## src/rtl/mem_access_unit_pkg.sv

```systemverilog
// Shared types, opType encodings and small decode helpers for the memory stage.
package mem_access_unit_pkg;

    localparam int cXLEN     = 32;
    localparam int cRegAddrW = 5;

    // Memory part of the execute-stage result.
    typedef struct packed {
        logic             rd;      // load requested
        logic             wr;      // store requested
        logic [2:0]       opType;  // funct3 size/sign encoding
        logic [cXLEN-1:0] addr;    // byte address
        logic [cXLEN-1:0] data;    // store data (low lanes)
    } tMemOp;

    // Register-file writeback bundle.
    typedef struct packed {
        logic                 dv;
        logic [cRegAddrW-1:0] addr;
        logic [cXLEN-1:0]     data;
    } tRegOp;

    // Branch part of the execute-stage result; not used by this stage.
    typedef struct packed {
        logic             taken;
        logic [cXLEN-1:0] target;
    } tBrchOp;

    typedef struct packed {
        tMemOp  memOp;
        tRegOp  regOp;
        tBrchOp brchOp;
    } tAluOut;

    typedef enum logic [1:0] {
        eIdle = 2'b00,
        eReq  = 2'b01,
        eResp = 2'b10
    } tMemState;

    typedef enum logic [1:0] {
        eErrNone     = 2'b00,
        eErrMisalign = 2'b01,
        eErrTimeout  = 2'b10,
        eErrIllegal  = 2'b11
    } tMemErr;

    // funct3 encodings; store codes share the low three load codes.
    localparam logic [2:0] eLb  = 3'b000;
    localparam logic [2:0] eLh  = 3'b001;
    localparam logic [2:0] eLw  = 3'b010;
    localparam logic [2:0] eLbu = 3'b100;
    localparam logic [2:0] eLhu = 3'b101;
    localparam logic [2:0] eSb  = 3'b000;
    localparam logic [2:0] eSh  = 3'b001;
    localparam logic [2:0] eSw  = 3'b010;

    // Unsigned variants exist only for loads.
    function automatic logic op_legal(input logic [2:0] op_type, input logic is_store);
        logic legal;
        case (op_type)
            eLb, eLh, eLw: legal = 1'b1;
            eLbu, eLhu:    legal = !is_store;
            default:       legal = 1'b0;
        endcase
        return legal;
    endfunction

    // Halves need an even address, words a multiple of four.
    function automatic logic misaligned(input logic [2:0] op_type, input logic [1:0] offset);
        logic mis;
        case (op_type[1:0])
            2'b01:   mis = offset[0];
            2'b10:   mis = (offset != 2'b00);
            default: mis = 1'b0;
        endcase
        return mis;
    endfunction

    function automatic logic [3:0] byte_enables(input logic [2:0] op_type, input logic [1:0] offset);
        logic [3:0] be;
        case (op_type[1:0])
            2'b00:   be = 4'b0001 << offset;
            2'b01:   be = 4'b0011 << offset;
            default: be = 4'b1111;
        endcase
        return be;
    endfunction

    // Replicate narrow store data across all lanes so the byte enables pick the target lane.
    function automatic logic [cXLEN-1:0] store_lanes(input logic [2:0] op_type,
                                                     input logic [cXLEN-1:0] data);
        logic [cXLEN-1:0] lanes;
        case (op_type[1:0])
            2'b00:   lanes = {4{data[7:0]}};
            2'b01:   lanes = {2{data[15:0]}};
            default: lanes = data;
        endcase
        return lanes;
    endfunction

endpackage

```

## src/rtl/mem_access_unit_load_extract.sv

```systemverilog
// Picks the addressed byte/half lane out of a load word and sign- or zero-extends it.
module load_extract
    import mem_access_unit_pkg::*;
(
    input  logic [cXLEN-1:0] rdata,
    input  logic [1:0]       addr,
    input  logic [2:0]       op_type,
    output logic [cXLEN-1:0] data
);

    logic [7:0]  byte_lane;
    logic [15:0] half_lane;

    // Lane select, then extension according to the load encoding.
    always_comb begin
        // NOTE: every combinational output gets a default first so no path can infer a latch.
        byte_lane = rdata[7:0];
        half_lane = addr[1] ? rdata[31:16] : rdata[15:0];
        data      = rdata;
        case (addr)
            2'd1:    byte_lane = rdata[15:8];
            2'd2:    byte_lane = rdata[23:16];
            2'd3:    byte_lane = rdata[31:24];
            default: byte_lane = rdata[7:0];
        endcase
        case (op_type)
            eLb:     data = {{(cXLEN-8){byte_lane[7]}}, byte_lane};
            eLbu:    data = {{(cXLEN-8){1'b0}}, byte_lane};
            eLh:     data = {{(cXLEN-16){half_lane[15]}}, half_lane};
            eLhu:    data = {{(cXLEN-16){1'b0}}, half_lane};
            default: data = rdata;
        endcase
    end

endmodule

```

## src/rtl/mem_access_unit.sv

```systemverilog
// Memory stage: runs loads/stores over a req/gnt/rvalid bus, stalls upstream while busy,
// and forwards non-memory results to writeback one cycle later.
module mem_access_unit
    import mem_access_unit_pkg::*;
#(
    parameter int pTimeoutW = 8
)
(
    input  logic             clk,
    input  logic             rst,
    input  tAluOut           iAluOut,
    input  logic             iAluDv,
    output logic             oStall,
    output logic             oDmemReq,
    output logic             oDmemWe,
    output logic [cXLEN-1:0] oDmemAddr,
    output logic [cXLEN-1:0] oDmemWdata,
    output logic [3:0]       oDmemBe,
    input  logic             iDmemGnt,
    input  logic             iDmemRvalid,
    input  logic [cXLEN-1:0] iDmemRdata,
    output tRegOp            oRegOp,
    output logic             oMemErr,
    output logic [1:0]       oErrCode
);

    localparam logic [pTimeoutW-1:0] cTimeoutMax = '1;

    tMemState             state, state_nxt;
    logic [pTimeoutW-1:0] tmo_cnt, tmo_cnt_nxt;

    tMemOp                mem_op;
    logic                 accept, is_mem, illegal, misalign, timed_out;
    logic                 start_access, load_done, abort;

    logic                 bus_we;
    logic [cXLEN-1:0]     bus_addr, bus_wdata;
    logic [3:0]           bus_be;
    logic [1:0]           lat_offset;
    logic [2:0]           lat_op;
    logic [cRegAddrW-1:0] lat_rd;
    logic [cXLEN-1:0]     load_data;

    tRegOp                reg_op;
    logic                 mem_err;
    tMemErr               err_code;

    logic                 unused_brch;

    assign unused_brch = ^iAluOut.brchOp;
    assign mem_op      = iAluOut.memOp;

    assign accept    = (state == eIdle) && iAluDv;
    assign is_mem    = mem_op.rd | mem_op.wr;
    assign illegal   = (mem_op.rd & mem_op.wr) | (is_mem & !op_legal(mem_op.opType, mem_op.wr));
    assign misalign  = misaligned(mem_op.opType, mem_op.addr[1:0]);
    assign timed_out = (tmo_cnt == cTimeoutMax);

    // State and timeout counter registers.
    always_ff @(posedge clk) begin
        // NOTE: sequential state uses non-blocking assignments so every register samples pre-edge values.
        if (rst) begin
            state   <= eIdle;
            tmo_cnt <= '0;
        end else begin
            state   <= state_nxt;
            tmo_cnt <= tmo_cnt_nxt;
        end
    end

    // Next state, counter update and bus handshake; a grant or rvalid wins over a same-cycle timeout.
    always_comb begin
        state_nxt    = state;
        tmo_cnt_nxt  = tmo_cnt;
        start_access = 1'b0;
        load_done    = 1'b0;
        abort        = 1'b0;
        oStall       = (state != eIdle);
        oDmemReq     = (state == eReq);
        case (state)
            eIdle: begin
                if (accept && is_mem && !illegal && !misalign) begin
                    start_access = 1'b1;
                    state_nxt    = eReq;
                    tmo_cnt_nxt  = '0;
                end
            end
            eReq: begin
                if (iDmemGnt) begin
                    if (bus_we) state_nxt = eIdle;
                    else        state_nxt = eResp;
                end else if (timed_out) begin
                    abort     = 1'b1;
                    state_nxt = eIdle;
                end
                if (!timed_out) tmo_cnt_nxt = tmo_cnt + 1'b1;
            end
            eResp: begin
                if (iDmemRvalid) begin
                    load_done = 1'b1;
                    state_nxt = eIdle;
                end else if (timed_out) begin
                    abort     = 1'b1;
                    state_nxt = eIdle;
                end
                if (!timed_out) tmo_cnt_nxt = tmo_cnt + 1'b1;
            end
            default: state_nxt = eIdle;
        endcase
    end

    load_extract u_load_extract (
        .rdata   (iDmemRdata),
        .addr    (lat_offset),
        .op_type (lat_op),
        .data    (load_data)
    );

    // Latched bus request, writeback register and single-cycle error pulse.
    always_ff @(posedge clk) begin
        if (rst) begin
            bus_we     <= 1'b0;
            bus_addr   <= '0;
            bus_wdata  <= '0;
            bus_be     <= '0;
            lat_offset <= '0;
            lat_op     <= '0;
            lat_rd     <= '0;
            reg_op     <= '0;
            mem_err    <= 1'b0;
            err_code   <= eErrNone;
        end else begin
            reg_op.dv <= 1'b0;
            mem_err   <= 1'b0;
            err_code  <= eErrNone;
            if (accept) begin
                if (!is_mem) begin
                    reg_op.dv   <= iAluOut.regOp.dv && (iAluOut.regOp.addr != '0);
                    reg_op.addr <= iAluOut.regOp.addr;
                    reg_op.data <= iAluOut.regOp.data;
                end else if (illegal) begin
                    mem_err  <= 1'b1;
                    err_code <= eErrIllegal;
                end else if (misalign) begin
                    mem_err  <= 1'b1;
                    err_code <= eErrMisalign;
                end else if (start_access) begin
                    bus_we     <= mem_op.wr;
                    bus_addr   <= {mem_op.addr[cXLEN-1:2], 2'b00};
                    bus_wdata  <= store_lanes(mem_op.opType, mem_op.data);
                    bus_be     <= byte_enables(mem_op.opType, mem_op.addr[1:0]);
                    lat_offset <= mem_op.addr[1:0];
                    lat_op     <= mem_op.opType;
                    lat_rd     <= iAluOut.regOp.addr;
                end
            end
            if (load_done) begin
                reg_op.dv   <= (lat_rd != '0);
                reg_op.addr <= lat_rd;
                reg_op.data <= load_data;
            end
            if (abort) begin
                mem_err  <= 1'b1;
                err_code <= eErrTimeout;
            end
        end
    end

    assign oDmemWe    = bus_we;
    assign oDmemAddr  = bus_addr;
    assign oDmemWdata = bus_wdata;
    assign oDmemBe    = bus_be;
    assign oRegOp     = reg_op;
    assign oMemErr    = mem_err;
    assign oErrCode   = err_code;

endmodule

```

## config.mk

```make
export PLATFORM = ihp-sg13g2
export DESIGN_NAME = mem_access_unit
export DESIGN_NICKNAME = d
export VERILOG_FILES = /design/src/rtl/mem_access_unit_pkg.sv /design/src/rtl/mem_access_unit_load_extract.sv /design/src/rtl/mem_access_unit.sv
export SDC_FILE = /design/constraint.sdc
export NUM_CORES = 1
export LEC_CHECK = 0
export BUFFER_PORTS_ARGS = -buffer_cell sg13g2_buf_2
export CAP_MARGIN = 5
export CORE_MARGIN = 20
export CORE_UTILIZATION = 46
export DETAILED_ROUTE_END_ITERATION = 6
export PLACE_DENSITY = 0.77
export SKIP_LAST_GASP = 1
export SLEW_MARGIN = 10
export SYNTH_ARGS = -nofsm -noshare
export SYNTH_HDL_FRONTEND = slang
export SYNTH_HIERARCHICAL = 1
export SYNTH_SLANG_ARGS = --single-unit
```

## constraint.sdc

```tcl
create_clock -name clk -period 1.17 [get_ports clk]
set_input_delay 0.0585 -clock clk [delete_from_list [all_inputs] [get_ports clk]]
set_output_delay 0.0585 -clock clk [all_outputs]
set_load 0.02 [all_outputs]
```

## ihp-sg13g2_excerpts/config.mk

```make
# Some lines of ihp-sg13g2/config.mk
# A value set with ?= is a default, which the design's own settings replace.
export DONT_USE_CELLS += \
sg13g2_lgcp_1 \
sg13g2_sighold \
sg13g2_slgcp_1 \
sg13g2_dfrbp_2
export IO_PLACER_V ?= Metal2
export IO_PLACER_H ?= Metal3
export MIN_ROUTING_LAYER    ?= Metal2
export MAX_ROUTING_LAYER    ?= Metal5
```

## ihp-sg13g2_excerpts/tech.lef

```lef
# Some lines of ihp-sg13g2/lef/sg13g2_tech.lef
LAYER Metal2
  TYPE ROUTING ;
  DIRECTION VERTICAL ;
  PITCH 0.48 ;
  WIDTH 0.20 ;
END Metal2
LAYER Metal3
  TYPE ROUTING ;
  DIRECTION HORIZONTAL ;
  PITCH 0.42 ;
  WIDTH 0.20 ;
END Metal3
LAYER Metal4
  TYPE ROUTING ;
  DIRECTION VERTICAL ;
  PITCH 0.48 ;
  WIDTH 0.20 ;
END Metal4
LAYER Metal5
  TYPE ROUTING ;
  DIRECTION HORIZONTAL ;
  PITCH 0.42 ;
  WIDTH 0.20 ;
END Metal5
# Some lines of ihp-sg13g2/lef/sg13g2_stdcell.lef
SITE CoreSite
  CLASS CORE ;
  SIZE 0.48 BY 3.78 ;
END CoreSite
```

## ihp-sg13g2_excerpts/setRC.tcl

```tcl
# Some lines of ihp-sg13g2/setRC.tcl
# kohm/um and pF/um, for estimates until the routed wires are extracted.
set_layer_rc -layer Metal2 -resistance 2.53519E-03 -capacitance 1.69121E-04
set_layer_rc -layer Metal3 -resistance 1.54329E-03 -capacitance 1.82832E-04
set_layer_rc -layer Metal4 -resistance 6.31424E-04 -capacitance 1.66454E-04
set_layer_rc -layer Metal5 -resistance 6.84051E-04 -capacitance 8.57431E-05
set_wire_rc -signal -resistance 2.07259E-03 -capacitance 1.73072E-04
set_wire_rc -clock -resistance 2.48603E-03 -capacitance 1.44812E-04
```

## ihp-sg13g2_excerpts/cells.lib

```liberty
/* An excerpt, not the whole library; the values are those that the flow read. It holds, for a
   selection of cell families, the type with the most instances after synthesis of the first run.
   Some cells of the worst setup path after synthesis of the first run are included. Delay tables
   are given for some arcs of that path. The other tables are samples, cut to their first index
   points. Other cells, attributes and tables are omitted. */
/* ihp-sg13g2/lib/sg13g2_stdcell_typ_1p20V_25C.lib */
library (sg13g2_stdcell_typ_1p20V_25C) {
  delay_model : table_lookup;
  capacitive_load_unit (1,pf);
  leakage_power_unit : "1pW";
  time_unit : "1ns";
  voltage_unit : "1V";
  nom_temperature : 25;
  nom_voltage : 1.2;
  operating_conditions (sg13g2_stdcell_typ_1p20V_25C) {
    process : 1;
    temperature : 25;
    voltage : 1.2;
  }
  power_lut_template (POWER_7x7ds1) {
    variable_1 : input_transition_time;
    variable_2 : total_output_net_capacitance;
  }
  lu_table_template (TIMING_DELAY_7x7ds1) {
    variable_1 : input_net_transition;
    variable_2 : total_output_net_capacitance;
  }
  power_lut_template (passive_POWER_7x1ds1) {
    variable_1 : input_transition_time;
  }
  cell (sg13g2_a21oi_1) {
    area : 9.072;
    cell_leakage_power : 114.477;
    pin (Y) {
      direction : "output";
      function : "!((A1*A2)+B1)";
    }
    pin (A1) {
      direction : "input";
      capacitance : 0.00301392;
      rise_capacitance : 0.00298592;
      fall_capacitance : 0.00304192;
    }
    pin (A2) {
      direction : "input";
      capacitance : 0.00304949;
      rise_capacitance : 0.00309582;
      fall_capacitance : 0.00300316;
    }
    pin (B1) {
      direction : "input";
      capacitance : 0.00287829;
      rise_capacitance : 0.0029488;
      fall_capacitance : 0.00280779;
    }
  }
  cell (sg13g2_dfrbpq_1) {
    area : 48.9888;
    cell_leakage_power : 510.516;
    pin (Q) {
      direction : "output";
      function : "IQ";
      timing () {
        related_pin : "CLK";
        timing_sense : non_unate;
        timing_type : rising_edge;
        cell_fall (TIMING_DELAY_7x7ds1) {
          index_1 ("0.0186, 0.0966, 0.174, 0.3294, 0.6408, 1.263, 2.5074");
          index_2 ("0.001, 0.0234, 0.039, 0.0648, 0.108, 0.18, 0.3");
          values ( \
            "0.154285, 0.209118, 0.243731, 0.300859, 0.396453, 0.555453, 0.820278", \
            "0.191894, 0.246853, 0.281603, 0.338701, 0.434144, 0.593605, 0.857955", \
            "0.217177, 0.272107, 0.306819, 0.363899, 0.459339, 0.618299, 0.883161", \
            "0.253708, 0.308658, 0.343414, 0.400468, 0.495945, 0.654813, 0.919667", \
            "0.304544, 0.359502, 0.394272, 0.451322, 0.546755, 0.705678, 0.97054", \
            "0.373717, 0.428682, 0.463415, 0.520528, 0.615938, 0.774976, 1.03977", \
            "0.460282, 0.51517, 0.549932, 0.607023, 0.702482, 0.861511, 1.12629" \
          );
        }
      }
    }
    pin (CLK) {
      direction : "input";
      capacitance : 0.00276968;
      rise_capacitance : 0.00296935;
      fall_capacitance : 0.00253673;
      internal_power () {
        rise_power (passive_POWER_7x1ds1) {
          index_1 ("0.0186, 0.0966, 0.174");
          values ( \
            "0.0110468, 0.0106605, 0.0106869" \
          );
        }
      }
    }
    pin (D) {
      direction : "input";
      capacitance : 0.00141962;
      rise_capacitance : 0.00140953;
      fall_capacitance : 0.00142972;
    }
    pin (RESET_B) {
      direction : "input";
      capacitance : 0.00508666;
      rise_capacitance : 0.00509659;
      fall_capacitance : 0.00507838;
    }
    ff (IQ,IQN) {
      clear : "RESET_B'";
      clocked_on : "CLK";
      next_state : "D";
    }
  }
  cell (sg13g2_nand2_1) {
    area : 7.2576;
    cell_leakage_power : 81.2456;
    pin (Y) {
      direction : "output";
      function : "!(A*B)";
      internal_power () {
        related_pin : "B";
        rise_power (POWER_7x7ds1) {
          index_1 ("0.0186, 0.0966, 0.174");
          index_2 ("0.001, 0.0234, 0.039");
          values ( \
            "0.00191815, 0.00206323, 0.00203896", \
            "0.00176814, 0.00192937, 0.00193448", \
            "0.00188254, 0.00186873, 0.00190522" \
          );
        }
      }
    }
    pin (A) {
      direction : "input";
      capacitance : 0.00288593;
      rise_capacitance : 0.00292764;
      fall_capacitance : 0.00284422;
    }
    pin (B) {
      direction : "input";
      capacitance : 0.00297812;
      rise_capacitance : 0.00309603;
      fall_capacitance : 0.0028602;
    }
  }
  cell (sg13g2_nand2_2) {
    area : 10.8864;
    pin (Y) {
      direction : "output";
      function : "!(A*B)";
      timing () {
        related_pin : "A";
        timing_sense : negative_unate;
        timing_type : combinational;
        cell_fall (TIMING_DELAY_7x7ds1) {
          index_1 ("0.0186, 0.0966, 0.174, 0.3294, 0.6408, 1.263, 2.5074");
          index_2 ("0.001, 0.0468, 0.078, 0.1296, 0.216, 0.36, 0.6");
          values ( \
            "0.027759, 0.128487, 0.194985, 0.3049, 0.488909, 0.795165, 1.30555", \
            "0.0486642, 0.169885, 0.237191, 0.347275, 0.531201, 0.837848, 1.34838", \
            "0.0604594, 0.205843, 0.277278, 0.388975, 0.572965, 0.879277, 1.39052", \
            "0.0763355, 0.262417, 0.345925, 0.467489, 0.655471, 0.962134, 1.4726", \
            "0.099341, 0.346731, 0.452737, 0.598365, 0.809961, 1.12933, 1.64114", \
            "0.131764, 0.467953, 0.607116, 0.796369, 1.05556, 1.42464, 1.97195", \
            "0.178595, 0.631576, 0.82412, 1.07624, 1.41814, 1.88283, 2.53313" \
          );
        }
      }
    }
    pin (A) {
      direction : "input";
      capacitance : 0.00559162;
      rise_capacitance : 0.00568422;
      fall_capacitance : 0.00549903;
    }
    pin (B) {
      direction : "input";
      capacitance : 0.00571313;
      rise_capacitance : 0.00595231;
      fall_capacitance : 0.00547395;
    }
  }
  cell (sg13g2_nor2_1) {
    area : 7.2576;
    cell_leakage_power : 82.9235;
    pin (Y) {
      direction : "output";
      function : "!(A+B)";
    }
    pin (A) {
      direction : "input";
      capacitance : 0.00304068;
      rise_capacitance : 0.00301218;
      fall_capacitance : 0.00306918;
    }
    pin (B) {
      direction : "input";
      capacitance : 0.00291906;
      rise_capacitance : 0.00299277;
      fall_capacitance : 0.00284534;
    }
  }
  cell (sg13g2_nor2_2) {
    area : 10.8864;
    pin (Y) {
      direction : "output";
      function : "!(A+B)";
      timing () {
        related_pin : "A";
        timing_sense : negative_unate;
        timing_type : combinational;
        cell_rise (TIMING_DELAY_7x7ds1) {
          index_1 ("0.0186, 0.0966, 0.174, 0.3294, 0.6408, 1.263, 2.5074");
          index_2 ("0.001, 0.0234, 0.039, 0.0648, 0.108, 0.18, 0.3");
          values ( \
            "0.0393946, 0.106203, 0.15156, 0.226241, 0.351065, 0.55913, 0.905332", \
            "0.0627281, 0.136898, 0.183051, 0.258155, 0.383367, 0.591488, 0.938075", \
            "0.0745904, 0.16073, 0.209575, 0.286174, 0.411712, 0.620061, 0.966714", \
            "0.0886413, 0.198483, 0.254663, 0.338018, 0.468399, 0.678387, 1.02547", \
            "0.103554, 0.253653, 0.325128, 0.424193, 0.570256, 0.792368, 1.14477", \
            "0.12346, 0.326083, 0.422011, 0.551189, 0.728166, 0.984079, 1.36435", \
            "0.151259, 0.4223, 0.551574, 0.725507, 0.961217, 1.27751, 1.72753" \
          );
        }
      }
    }
    pin (A) {
      direction : "input";
      capacitance : 0.00580332;
      rise_capacitance : 0.0057576;
      fall_capacitance : 0.00584904;
    }
    pin (B) {
      direction : "input";
      capacitance : 0.00560432;
      rise_capacitance : 0.00575112;
      fall_capacitance : 0.00545751;
    }
  }
  cell (sg13g2_o21ai_1) {
    area : 9.072;
    cell_leakage_power : 126.64;
    pin (Y) {
      direction : "output";
      function : "!((A1+A2)*B1)";
    }
    pin (A1) {
      direction : "input";
      capacitance : 0.00337155;
      rise_capacitance : 0.00346418;
      fall_capacitance : 0.00327892;
    }
    pin (A2) {
      direction : "input";
      capacitance : 0.0033406;
      rise_capacitance : 0.00352754;
      fall_capacitance : 0.00315366;
    }
    pin (B1) {
      direction : "input";
      capacitance : 0.00320963;
      rise_capacitance : 0.00329962;
      fall_capacitance : 0.00311964;
    }
  }
}
```

# Word level (Yosys, flattened, before mapping)
# Index checks and enable logic that the tools add are counted.
totals:
  reg_bits: 128
  latch_bits: 0
  mem_bits_rw: 0
  rom_bits: 0
  input_bits: 177
  output_inout_bits: 112
  word_cells: 107
  mem_count: 0
op_classes:
  add_sub_neg: 1
  mul: 0
  n_div: 0
  order_cmp: 0
  eq_ne: 18
  shift: 2
  muxes: 37
  bitwise_logic: 8
  reduce_logical: 26
op_table:
  columns: ["op", "count"]
  rows:
  - ["case mux 32 bit (4 select lines)", 1]
  - ["2-to-1 mux 38 bit", 3]
  - ["case mux 32 bit (2 select lines)", 1]
  - ["case mux 8 bit (3 select lines)", 1]
  - ["2-to-1 mux 2 bit", 9]
  - ["2-to-1 mux 16 bit", 1]
  - ["2-to-1 mux 8 bit", 2]
  - ["case mux 8 bit (2 select lines)", 1]
  - ["2-to-1 mux 1 bit", 13]
  - ["== test 3 bit (second input constant)", 4]
  - ["nonzero test 5 bit", 2]
  - ["adder 8 x 1 -> 8 bit (second input constant)", 1]
  - ["== test 2 bit (second input constant)", 4]
  - ["== test 8 bit (second input constant)", 1]
  - ["case mux 4 bit (2 select lines)", 1]
  - ["nonzero test 2 bit", 4]
  - ["== test 2 x 1 -> 1 bit (second input constant)", 3]
  - ["== test 3 x 1 -> 1 bit (second input constant)", 2]
  - ["logical NOT 3 bit", 2]
  - ["case mux 1 bit (2 select lines)", 3]
  - ["case mux 2 bit (3 select lines)", 1]
  - ["logical AND 1 bit", 5]
  - ["AND reduction 5 bit", 1]
  - ["logical NOT 1 bit", 4]
  - ["other kinds (14)", 22]

# Logic depth before layout (Yosys ltp)
# Gate-level depths: netlist of the first run.
depth:
  depth_word: 12
  depth_mapped: 9

# Hierarchy
# Netlist of the first run, hierarchy kept.
modules_own_cells:
  columns: ["module", "n_inst", "cells_each", "area_per_inst_um2", "seq_area_each_um2"]
  rows:
  - ["mem_access_unit", 1, 677, 11607.1, 6270.6]
  - ["load_extract", 1, 104, 1218.5, 0.0]

# Least setup slack after synthesis of the first run
# No wires, ideal clock.
synth_path:
  path_type: "register to register"
  start: "reg state[1]"
  end: "reg bus_wdata[24] (netlist: oDmemWdata[24])"
  setup_ps: 121
  arrival_time_ps: 1051
  t_required_ps: 1049
  path_slack_ps: -2
  path_stages_with_launch: 10
  n_path_buf: 4
  path_cell_list: "dfrbpq_1 buf_8 nor2_2 and3_2 and4_1 buf_8 buf_16 buf_16 nand2_2 a21oi_2"
synth_between:
  elab_chain_cells: 8
synth_rtl:
  columns: ["item", "line_no", "text"]
  rows:
  - ["start, declared", "mem_access_unit.sv:29", "tMemState state, state_nxt;"]
  - ["start signal, assigned", "mem_access_unit.sv:63", "state <= eIdle;"]
  - ["start signal, assigned", "mem_access_unit.sv:66", "state <= state_nxt;"]
  - ["logical NOT 2 bit *", "mem_access_unit.sv:53, mem_access_unit.sv:80", null]
  - ["logical AND 1 bit", "mem_access_unit.sv:53", "assign accept = (state == eIdle) && iAluDv;"]
  - ["logical AND 1 bit (3 in a row)", "mem_access_unit.sv:82", "if (accept && is_mem && !illegal && !misalign) begin"]
  - ["2-to-1 mux 1 bit", "mem_access_unit.sv:82", null]
  - ["2-to-1 mux 1 bit", "mem_access_unit.sv:80", "case (state)"]
  - ["AND reduction 5 bit (no line) *", null, null]
  - ["end signal, assigned", "mem_access_unit.sv:150", "bus_wdata <= store_lanes(mem_op.opType, mem_op.data);"]
  - ["end, declared", "mem_access_unit.sv:37", "logic [cXLEN-1:0] bus_addr, bus_wdata;"]
# Every way passes the cells marked *; elsewhere a longest branch is shown, timed or not.
# A chain may end at the register's enable or synchronous reset.

# Worst setup path after layout of the first run
layout_path:
  start: "in iAluOut[136] (netlist name)"
  end: "reg bus_addr[7] (netlist: oDmemAddr[7])"
layout_between:
  elab_chain_cells: 12
  word_cells_on_any_way: 23
  classes_between: "eq/ne: 6; mux: 4; bitwise: 4; reduce/logical: 9"
layout_rtl:
  columns: ["item", "line_no", "text"]
  rows:
  - ["start, declared", "mem_access_unit.sv:11", "input tAluOut iAluOut,"]
  - ["== test 3 x 1 -> 1 bit (tied with other cells)", "mem_access_unit_pkg.sv:61", "case (op_type)"]
  - ["OR reduction 3 bit / OR reduction 2 bit (equally long branches)", "mem_access_unit_pkg.sv:61", null]
  - ["case mux 1 bit (2 select lines)", "mem_access_unit_pkg.sv:61", null]
  - ["logical NOT 1 bit", "mem_access_unit.sv:55", "assign illegal = (mem_op.rd & mem_op.wr) | (is_mem & !op_legal(mem_op.opType, mem_op.wr));"]
  - ["bitwise AND 1 bit", "mem_access_unit.sv:55", null]
  - ["OR 1 bit", "mem_access_unit.sv:55", null]
  - ["logical NOT 1 bit", "mem_access_unit.sv:82", null]
  - ["logical AND 1 bit (2 in a row)", "mem_access_unit.sv:82", null]
  - ["2-to-1 mux 1 bit", "mem_access_unit.sv:82", null]
  - ["2-to-1 mux 1 bit", "mem_access_unit.sv:80", null]
  - ["AND reduction 5 bit (no line) *", null, null]
  - ["end signal, assigned", "mem_access_unit.sv:149", "bus_addr <= {mem_op.addr[cXLEN-1:2], 2'b00};"]
  - ["end, declared", "mem_access_unit.sv:37", null]
# Marked as above.

# The excerpt's cells in the synthesized netlist of the first run
synth_cell_usage:
  columns: ["cell", "count", "area_um2"]
  rows:
  - ["nand2_1", 166, 1204.8]
  - ["dfrbpq_1", 128, 6270.6]
  - ["a21oi_1", 110, 997.9]
  - ["nor2_1", 50, 362.9]
  - ["o21ai_1", 30, 272.2]
  - ["nand2_2", 8, 87.1]
  - ["nor2_2", 3, 32.7]
  - ["other types (32)", 286, 3597.5]
  - ["all cells", 781, 12825.5]

# Cell delays on the worst setup path before layout of the first run
# No wires, ideal clock.
synth_path_start:
  path_type: "register to register"
  launch_clock_arrival_ns: 0.0000
synth_path_arcs:
  columns: ["cell", "pins", "edge_in_out", "input_slew_ns", "load_cap_pF", "cell_delay_ns", "t_out_ns"]
  rows:
  - ["dfrbpq_1", "CLK -> Q", "rise -> fall", 0.0000, 0.0084, 0.1635, 0.1635]
  - ["buf_8", "A -> X", "fall -> fall", 0.0358, 0.0226, 0.0789, 0.2423]
  - ["nor2_2", "A -> Y", "fall -> rise", 0.0246, 0.0248, 0.1127, 0.3550]
  - ["and3_2", "B -> X", "rise -> rise", 0.1228, 0.0086, 0.1773, 0.5323]
  - ["and4_1", "C -> X", "rise -> rise", 0.0458, 0.0087, 0.1742, 0.7065]
  - ["buf_8", "A -> X", "rise -> rise", 0.0622, 0.0696, 0.1041, 0.8106]
  - ["buf_16", "A -> X", "rise -> rise", 0.0490, 0.0443, 0.0793, 0.8899]
  - ["buf_16", "A -> X", "rise -> rise", 0.0263, 0.0543, 0.0702, 0.9601]
  - ["nand2_2", "A -> Y", "rise -> fall", 0.0277, 0.0059, 0.0412, 1.0013]
  - ["a21oi_2", "A1 -> Y", "fall -> rise", 0.0385, 0.0014, 0.0502, 1.0515]
synth_path_end:
  arrival_time_ns: 1.0515
  t_required_ns: 1.0492
  path_slack_ns: -0.0022

==> results of run 1 <==
-- power by group --
group	internal [mW]	switching (mW)
combinational	0.774	0.784
sequential	6.17	0.0701
clock	4.05	1.68
-- worst max-delay path: stages --
cell,delay [ns]
dlygate4sd3_1,0.38
buf_4,0.10
and2_1,0.08
a22oi_1,0.13
nand4_1,0.15
buf_2,0.13
buf_4,0.09
buf_8,0.08
buf_2,0.10
nand2_1,0.08
a21oi_2,0.08
-- what timing repair did --
action	in CTS	in global routing
endpoints found under the setup margin	27	81
endpoints found under the hold margin	112	8
pin swaps	1	7
resized for setup	4	42
setup buffers	2	9
hold buffers	107	8
-- worst max path at each step --
stage | cells past startpoint | endpoint | startpoint | slack (ns)
after floorplan | 9 | oDmemWdata[24] | state[1] | 0.005
after global placement | 8 | oDmemWdata[15] | iAluOut[138] | 0.01
after detailed placement | 8 | oDmemWdata[15] | iAluOut[138] | -0.04
after CTS | 8 | oDmemAddr[23] | state[0] | 0.002
after global routing | 8 | oRegOp[6] | lat_op[0] | -0.03
final | 11 | oDmemAddr[7] | iAluOut[136] | -0.03
-- routing by layer --
metal	vias to the layer above	routed length, µm
Metal1	3895	-
Metal2	3754	20200
Metal3	424	16600
Metal4	12	3100
Metal5	-	59
-- state kept, by name, indices dropped and copies added, names as in the netlist, 3 cells and up --
register	flops
oDmemAddr	30
tmo_cnt	8
lat_rd	5
oDmemBe	4
lat_op	3
oDmemWdata	32
oRegOp	38
-- Yosys cell counts --
library cell  count  area [µm²]
inv_2             2        14.5
nand2b_1         10        90.7
nor2_1           50         363
tiehi             1        7.26
or4_1             1        14.5
xnor2_1           1        14.5
and4_1            4        58.1
nand3b_1          1        12.7
nor2b_1          11        99.8
a22oi_1          60         651
nand2_1         166        1200
dfrbpq_1        128        6270
tielo             1        7.26
nand3_1          18         163
buf_4            13         189
a21oi_2           9         131
or2_2             1        10.9
and3_2            1        12.7
o21ai_1          30         272
buf_1            26         189
a21oi_1         110         998
inv_1            10        54.4
nor2_2            3        32.7
buf_2             8        72.6
nor3_1           23         209
nor4_1            1        10.9
nand2b_2          1        14.5
and2_1            6        54.4
nand2_2           8        87.1
nor3_2            8         131
mux2_2            1        20.0
nand4_1           1        10.9
a221oi_1          1        14.5
mux4_1            2        76.2
a21o_1           16         203
mux2_1           23         417
buf_16            3         136
nor2b_2           1        12.7
buf_8            21         495
-- layout by cell type (no fill, tap or decap), drive strengths merged, types with 4 or more instances in the layout --
cell,instances
nor2,53
nand2,174
buf,438
and2,6
mux2,24
a21oi,119
tiehi,128
dlygate4sd3,115
nor3,31
nor2b,12
a22oi,60
o21ai,30
dfrbpq,128
a21o,16
nand3,18
nand2b,11
and4,4
inv,12
-- area by class of cell --
type                            instances  area, µm²
Fill cell                            1126       7170
Sequential cell                       128       6280
Timing Repair Buffer                  504       5660
Multi-Input combinational cell        568       5460
Clock buffer                           49       1500
Tie cell                              130        943
Inverter                               12       68.9
-- logic make-up after synthesis --
group / share of synthesized area (%)
and+or+nand+nor: 20.2
DFF: 48.9
AOI/OAI and AO/OA: 17.7
xor gates and xnor gates: 0.113
other: 0.113
buffers and inverters: 8.97
muxes: 4.00
==> reports/summary.txt, run 1 <==
synth warn: 4
dpl cells: 1,216
Detail Route Antenna Nets: 0
Hold EP: lat_offset[0]
Nets: 1,570
max-fanout violation count: 1
via/cell ratio: 5.81
core area: 27,100 µm²
R2R Setup Slk: -0.01 ns
worst skew pair latency: 0.38 ns
grt Metal2 use: 30.5%
root buf cell: buf_8
min-delay src: iAluOut[103]
CP required: 1.42 ns
Final Util: 73.5%
final std cells w/o fill: 1,391
Post-DP Area: 16,300 µm²
first-pass GRT wire length: 57.4 mm
Reg2Reg Depth: 10
DRC violations left: 0
Top Ports: 289
htree depth: 5
Total Power: 13.5 mW
Clock Tree Buf Depth: 3
Rows: 43
slew margin rel.: 90.1%
initial drt markers: 590
Critical Path Start Type: input port
Worst Skew: 0.0236 ns
Worst Hold Class: input port to register
ant diodes: 0
Wirelength per Cell: 28.8 µm
Seq/Total Area, Yosys: 48.9%
Cell variety after synth: 39
number of global-route vias before repair: 7,979
reg2reg start: state[0]
vias: 8,085
Initial Utilization: 47.4%
dpl hpwl: 26.7 mm
setup_tns: -0.0914 ns
total grt overflow: 0
DRT Pass-1 Iters: 5
global-route usage over all layers: 11.9%
Hold Path Depth: 4
Metal3 usage: 17.6%
failing checks: max-fanout violations, negative setup slack
CP max FO: 7
Post-Synthesis Cells: 781
CTS tree: built
Worst R2R End: oRegOp[31]
Final setup viols: 9
PD cells: 679 nW/µm²
Die Span X: 207 µm
Max Cap Viol: 0
Fmax: 0.833 GHz
Cell Area, Synth: 12,800 µm²
routed wire length: 40.0 mm
Max IR drop VDD: 25.5 mV
routability cong.: 0.584
CTS buffer count: 49
Worst EP arrival: 1.45 ns
busiest layer in global routing: Metal2
Metal4 usage: 1.12%
Synth Area per Inst: 16.4 µm²
RSZ-0062 raised after global routing: yes
Max Slew Vio Count: 0
number of synthesized register bits: 128
final hold slack: 0.0401 ns
Final min period: 1.20 ns
largest net degree at the start of global routing: 17
Pleak: 639 nW
Worst-Margin Slew: 0.249 ns
post-route cell area: 19,900 µm²
initial antenna violation count: 0
status: complete, but fails checks
Sinks on Clock Net: 128
clk slew on worst S/H paths: 0.03 ns
Port Buffers: 253
share of cells above drive strength 1: 29.8%
Setup crit end kind: register
CP Class: input port to register
Die Ht: 207 µm
area overhead of the layout relative to synthesis: 55.2%
pre-CTS WS: -0.0413 ns
total die area: 42,800 µm²
final setup margin: -0.0298 ns
Final Hold Viols: 0
Final period util: 103%
Tap Count: 0
No activity file was read; power rests on OpenSTA's default activity.
==> inputs of run 2 (changes only) <==
--- a/config.mk
+++ b/config.mk
@@ -5,7 +5,7 @@
 export SDC_FILE = /design/constraint.sdc
 export NUM_CORES = 1
 export LEC_CHECK = 0
-export BUFFER_PORTS_ARGS = -buffer_cell sg13g2_buf_2
+export BUFFER_PORTS_ARGS = -buffer_cell sg13g2_buf_4
 export CAP_MARGIN = 5
 export CORE_MARGIN = 20
 export CORE_UTILIZATION = 46
==> reports/summary.txt, run 2 (same netlist as run 1, synthesis figures left out) <==
Port Buffers: 253 (unchanged)
CP peak stage delay: 0.38 ns (about the same)
CTS buffer count: 49 (unchanged)
Final min period: 1.24 ns (+0.0366 ns)
Die Span X: 207 µm (unchanged)
Top cell by count, worst path: buf_8
Worst EP arrival: 1.46 ns (about the same)
routability cong.: 0.580 (-0.65%)
fillers: 994 (-12%)
post-route cell area: 21,300 µm² (+6.7%)
worst skew pair latency: 0.37 ns (about the same)
number of global-route vias before repair: 7,867 (-1.4%)
final hold slack: 0.0382 ns (-0.00192 ns)
initial antenna violation count: 0 (unchanged)
clk slew on worst S/H paths: 0.02 ns (about the same)
Rows: 43 (unchanged)
Sinks on Clock Net: 128 (unchanged)
Final setup viols: 3 (-6)
Total Power: 13.7 mW (+1.4%)
DRC violations left: 0 (unchanged)
share of cells above drive strength 1: 30.8% (+1.1 points)
Post-DP Area: 17,600 µm² (+8.0%)
root buf cell: buf_8
pre-CTS WS: -0.135 ns (-0.0935 ns)
Initial Utilization: 47.4% (unchanged)
Max Cap Viol: 0 (unchanged)
failing checks: max-fanout violations, negative setup slack
Final Hold Viols: 0 (unchanged)
vias: 7,882 (-2.5%)
Critical Path Start Type: input port
global-route usage over all layers: 11.9% (+0.021 points)
Final period util: 106% (+3.1 points)
min-delay src: iDmemRdata[22]
reg2reg start: state[0]
Detail Route Antenna Nets: 0 (unchanged)
total grt overflow: 0 (unchanged)
PD cells: 645 nW/µm² (-5.0%)
area overhead of the layout relative to synthesis: 65.7%
DRT Pass-1 Iters: 5 (unchanged)
Clock Tree Buf Depth: 3 (unchanged)
status: complete, but fails checks
Seq. cell area: 6280 µm² (unchanged)
CP Class: input port to register
dpl hpwl: 27.3 mm (+2.1%)
Worst path slowest cell: dlygate4sd3_1
Tap Count: 0 (unchanged)
RSZ-0062 raised after global routing: yes
crit path from: iAluOut[103]
largest net degree at the start of global routing: 17 (unchanged)
CP max FO: 8 (+1)
htree depth: 5 (unchanged)
commonest non-fill, non-tap cell in the layout: buf_4
Worst Skew: 0.00567 ns (-0.0180 ns)
first-pass GRT wire length: 57.6 mm (+0.24%)
total die area: 42,800 µm² (unchanged)
Pleak: 602 nW (-5.8%)
Multi-input gate area: 5500 µm² (+0.86%)
Wirelength per Cell: 29.3 µm (+1.7%)
Max Slew Vio Count: 0 (unchanged)
CP required: 1.39 ns (-0.03 ns)
most frequent cells in the layout: 269 x buf_4, 155 x nand2_1, 128 x tiehi
Fmax: 0.809 GHz (-3.0%)
CTS tree: built
Setup crit end kind: register
Max IR drop VDD: 15.4 mV (-40%)
Nets: 1,551 (-1.2%)
final setup margin: -0.0665 ns (-0.0366 ns)
Worst Hold Class: input port to register
core area: 27,100 µm² (unchanged)
Die Ht: 207 µm (unchanged)
crit-path cells: dlygate4sd3_1 > buf_4 > o21ai_1 > mux2_2 > and4_2 > buf_8 > buf_8 > buf_8 > nand2_1 > a21oi_1
slew margin rel.: 90.4% (+0.40 points)
Worst-Margin Slew: 0.240 ns (-0.00994 ns)
routed wire length: 40.2 mm (+0.32%)
max-fanout violation count: 1 (unchanged)
ant diodes: 0 (unchanged)
Final Util: 78.5% (+5.0 points)
Top Ports: 289 (unchanged)
initial drt markers: 483 (-18%)
via/cell ratio: 5.74 (-1.2%)
number of flip-flops in the largest register: 38 (unchanged)
## run 2: cell types whose count changed in the layout (fill, tap and decap cells not counted), sizes merged
cell,change
dlygate4sd3,-6
dlygate4sd2,+1
buf,-14
## run 2: cell type report
class | count | share of cell area (%)
Inverter | 12 | 0.324
Timing Repair Buffer | 485 | 32.7
Clock buffer | 49 | 7.08
Tie cell | 130 | 4.44
Multi-Input combinational cell | 568 | 25.9
Sequential cell | 128 | 29.6
## run 2: timing repair
item | in CTS | in global routing
pin swaps | 1 | 12
setup buffers | 4 | 4
hold endpoints to repair | 116 | 0
resized for setup | 6 | 61
gates cloned | 0 | 0
hold buffers | 110 | 0
setup endpoints to repair | 82 | 108
## run 2: final timing paths
check	cells after the start	slack (ns)	endpoint
max	10	-0.07	oDmemAddr[29]
min	4	0.04	oRegOp[22]
max reg2reg	8	-0.03	oDmemAddr[29]
min reg2reg	2	0.30	oRegOp[23]
## run 2: where the power goes
part	total (mW)	internal [mW]	switching, mW
clock network	5.73	4.05	1.68
registers	6.24	6.17	0.0764
logic	1.74	0.945	0.797
total	13.7	11.2	2.56
## run 2: critical path, delay by kind of cell
family                 cells  cell delay, ns
AOI/OAI and AO/OA          2            0.20
muxes                      1            0.14
buffers and inverters      5            0.75
and+or+nand+nor            2            0.30
## run 2: metal layers
layer / routed length (µm) / up-vias / track usage, %
Metal1: - / 3867 / -
Metal2: 21100 / 3692 / 30.8
Metal3: 17000 / 313 / 17.9
Metal4: 1960 / 10 / 0.471
Metal5: 113 / - / 0.0741
## run 2: per-stage QoR
step	instances	setup TNS [ns]
2_1_floorplan	909	0
3_3_place_gp	1204	-0.141
3_5_place_dp	1206	-2.41
4_1_cts	1369	0
5_1_grt	1372	-0.252
6_report	1372	-0.126
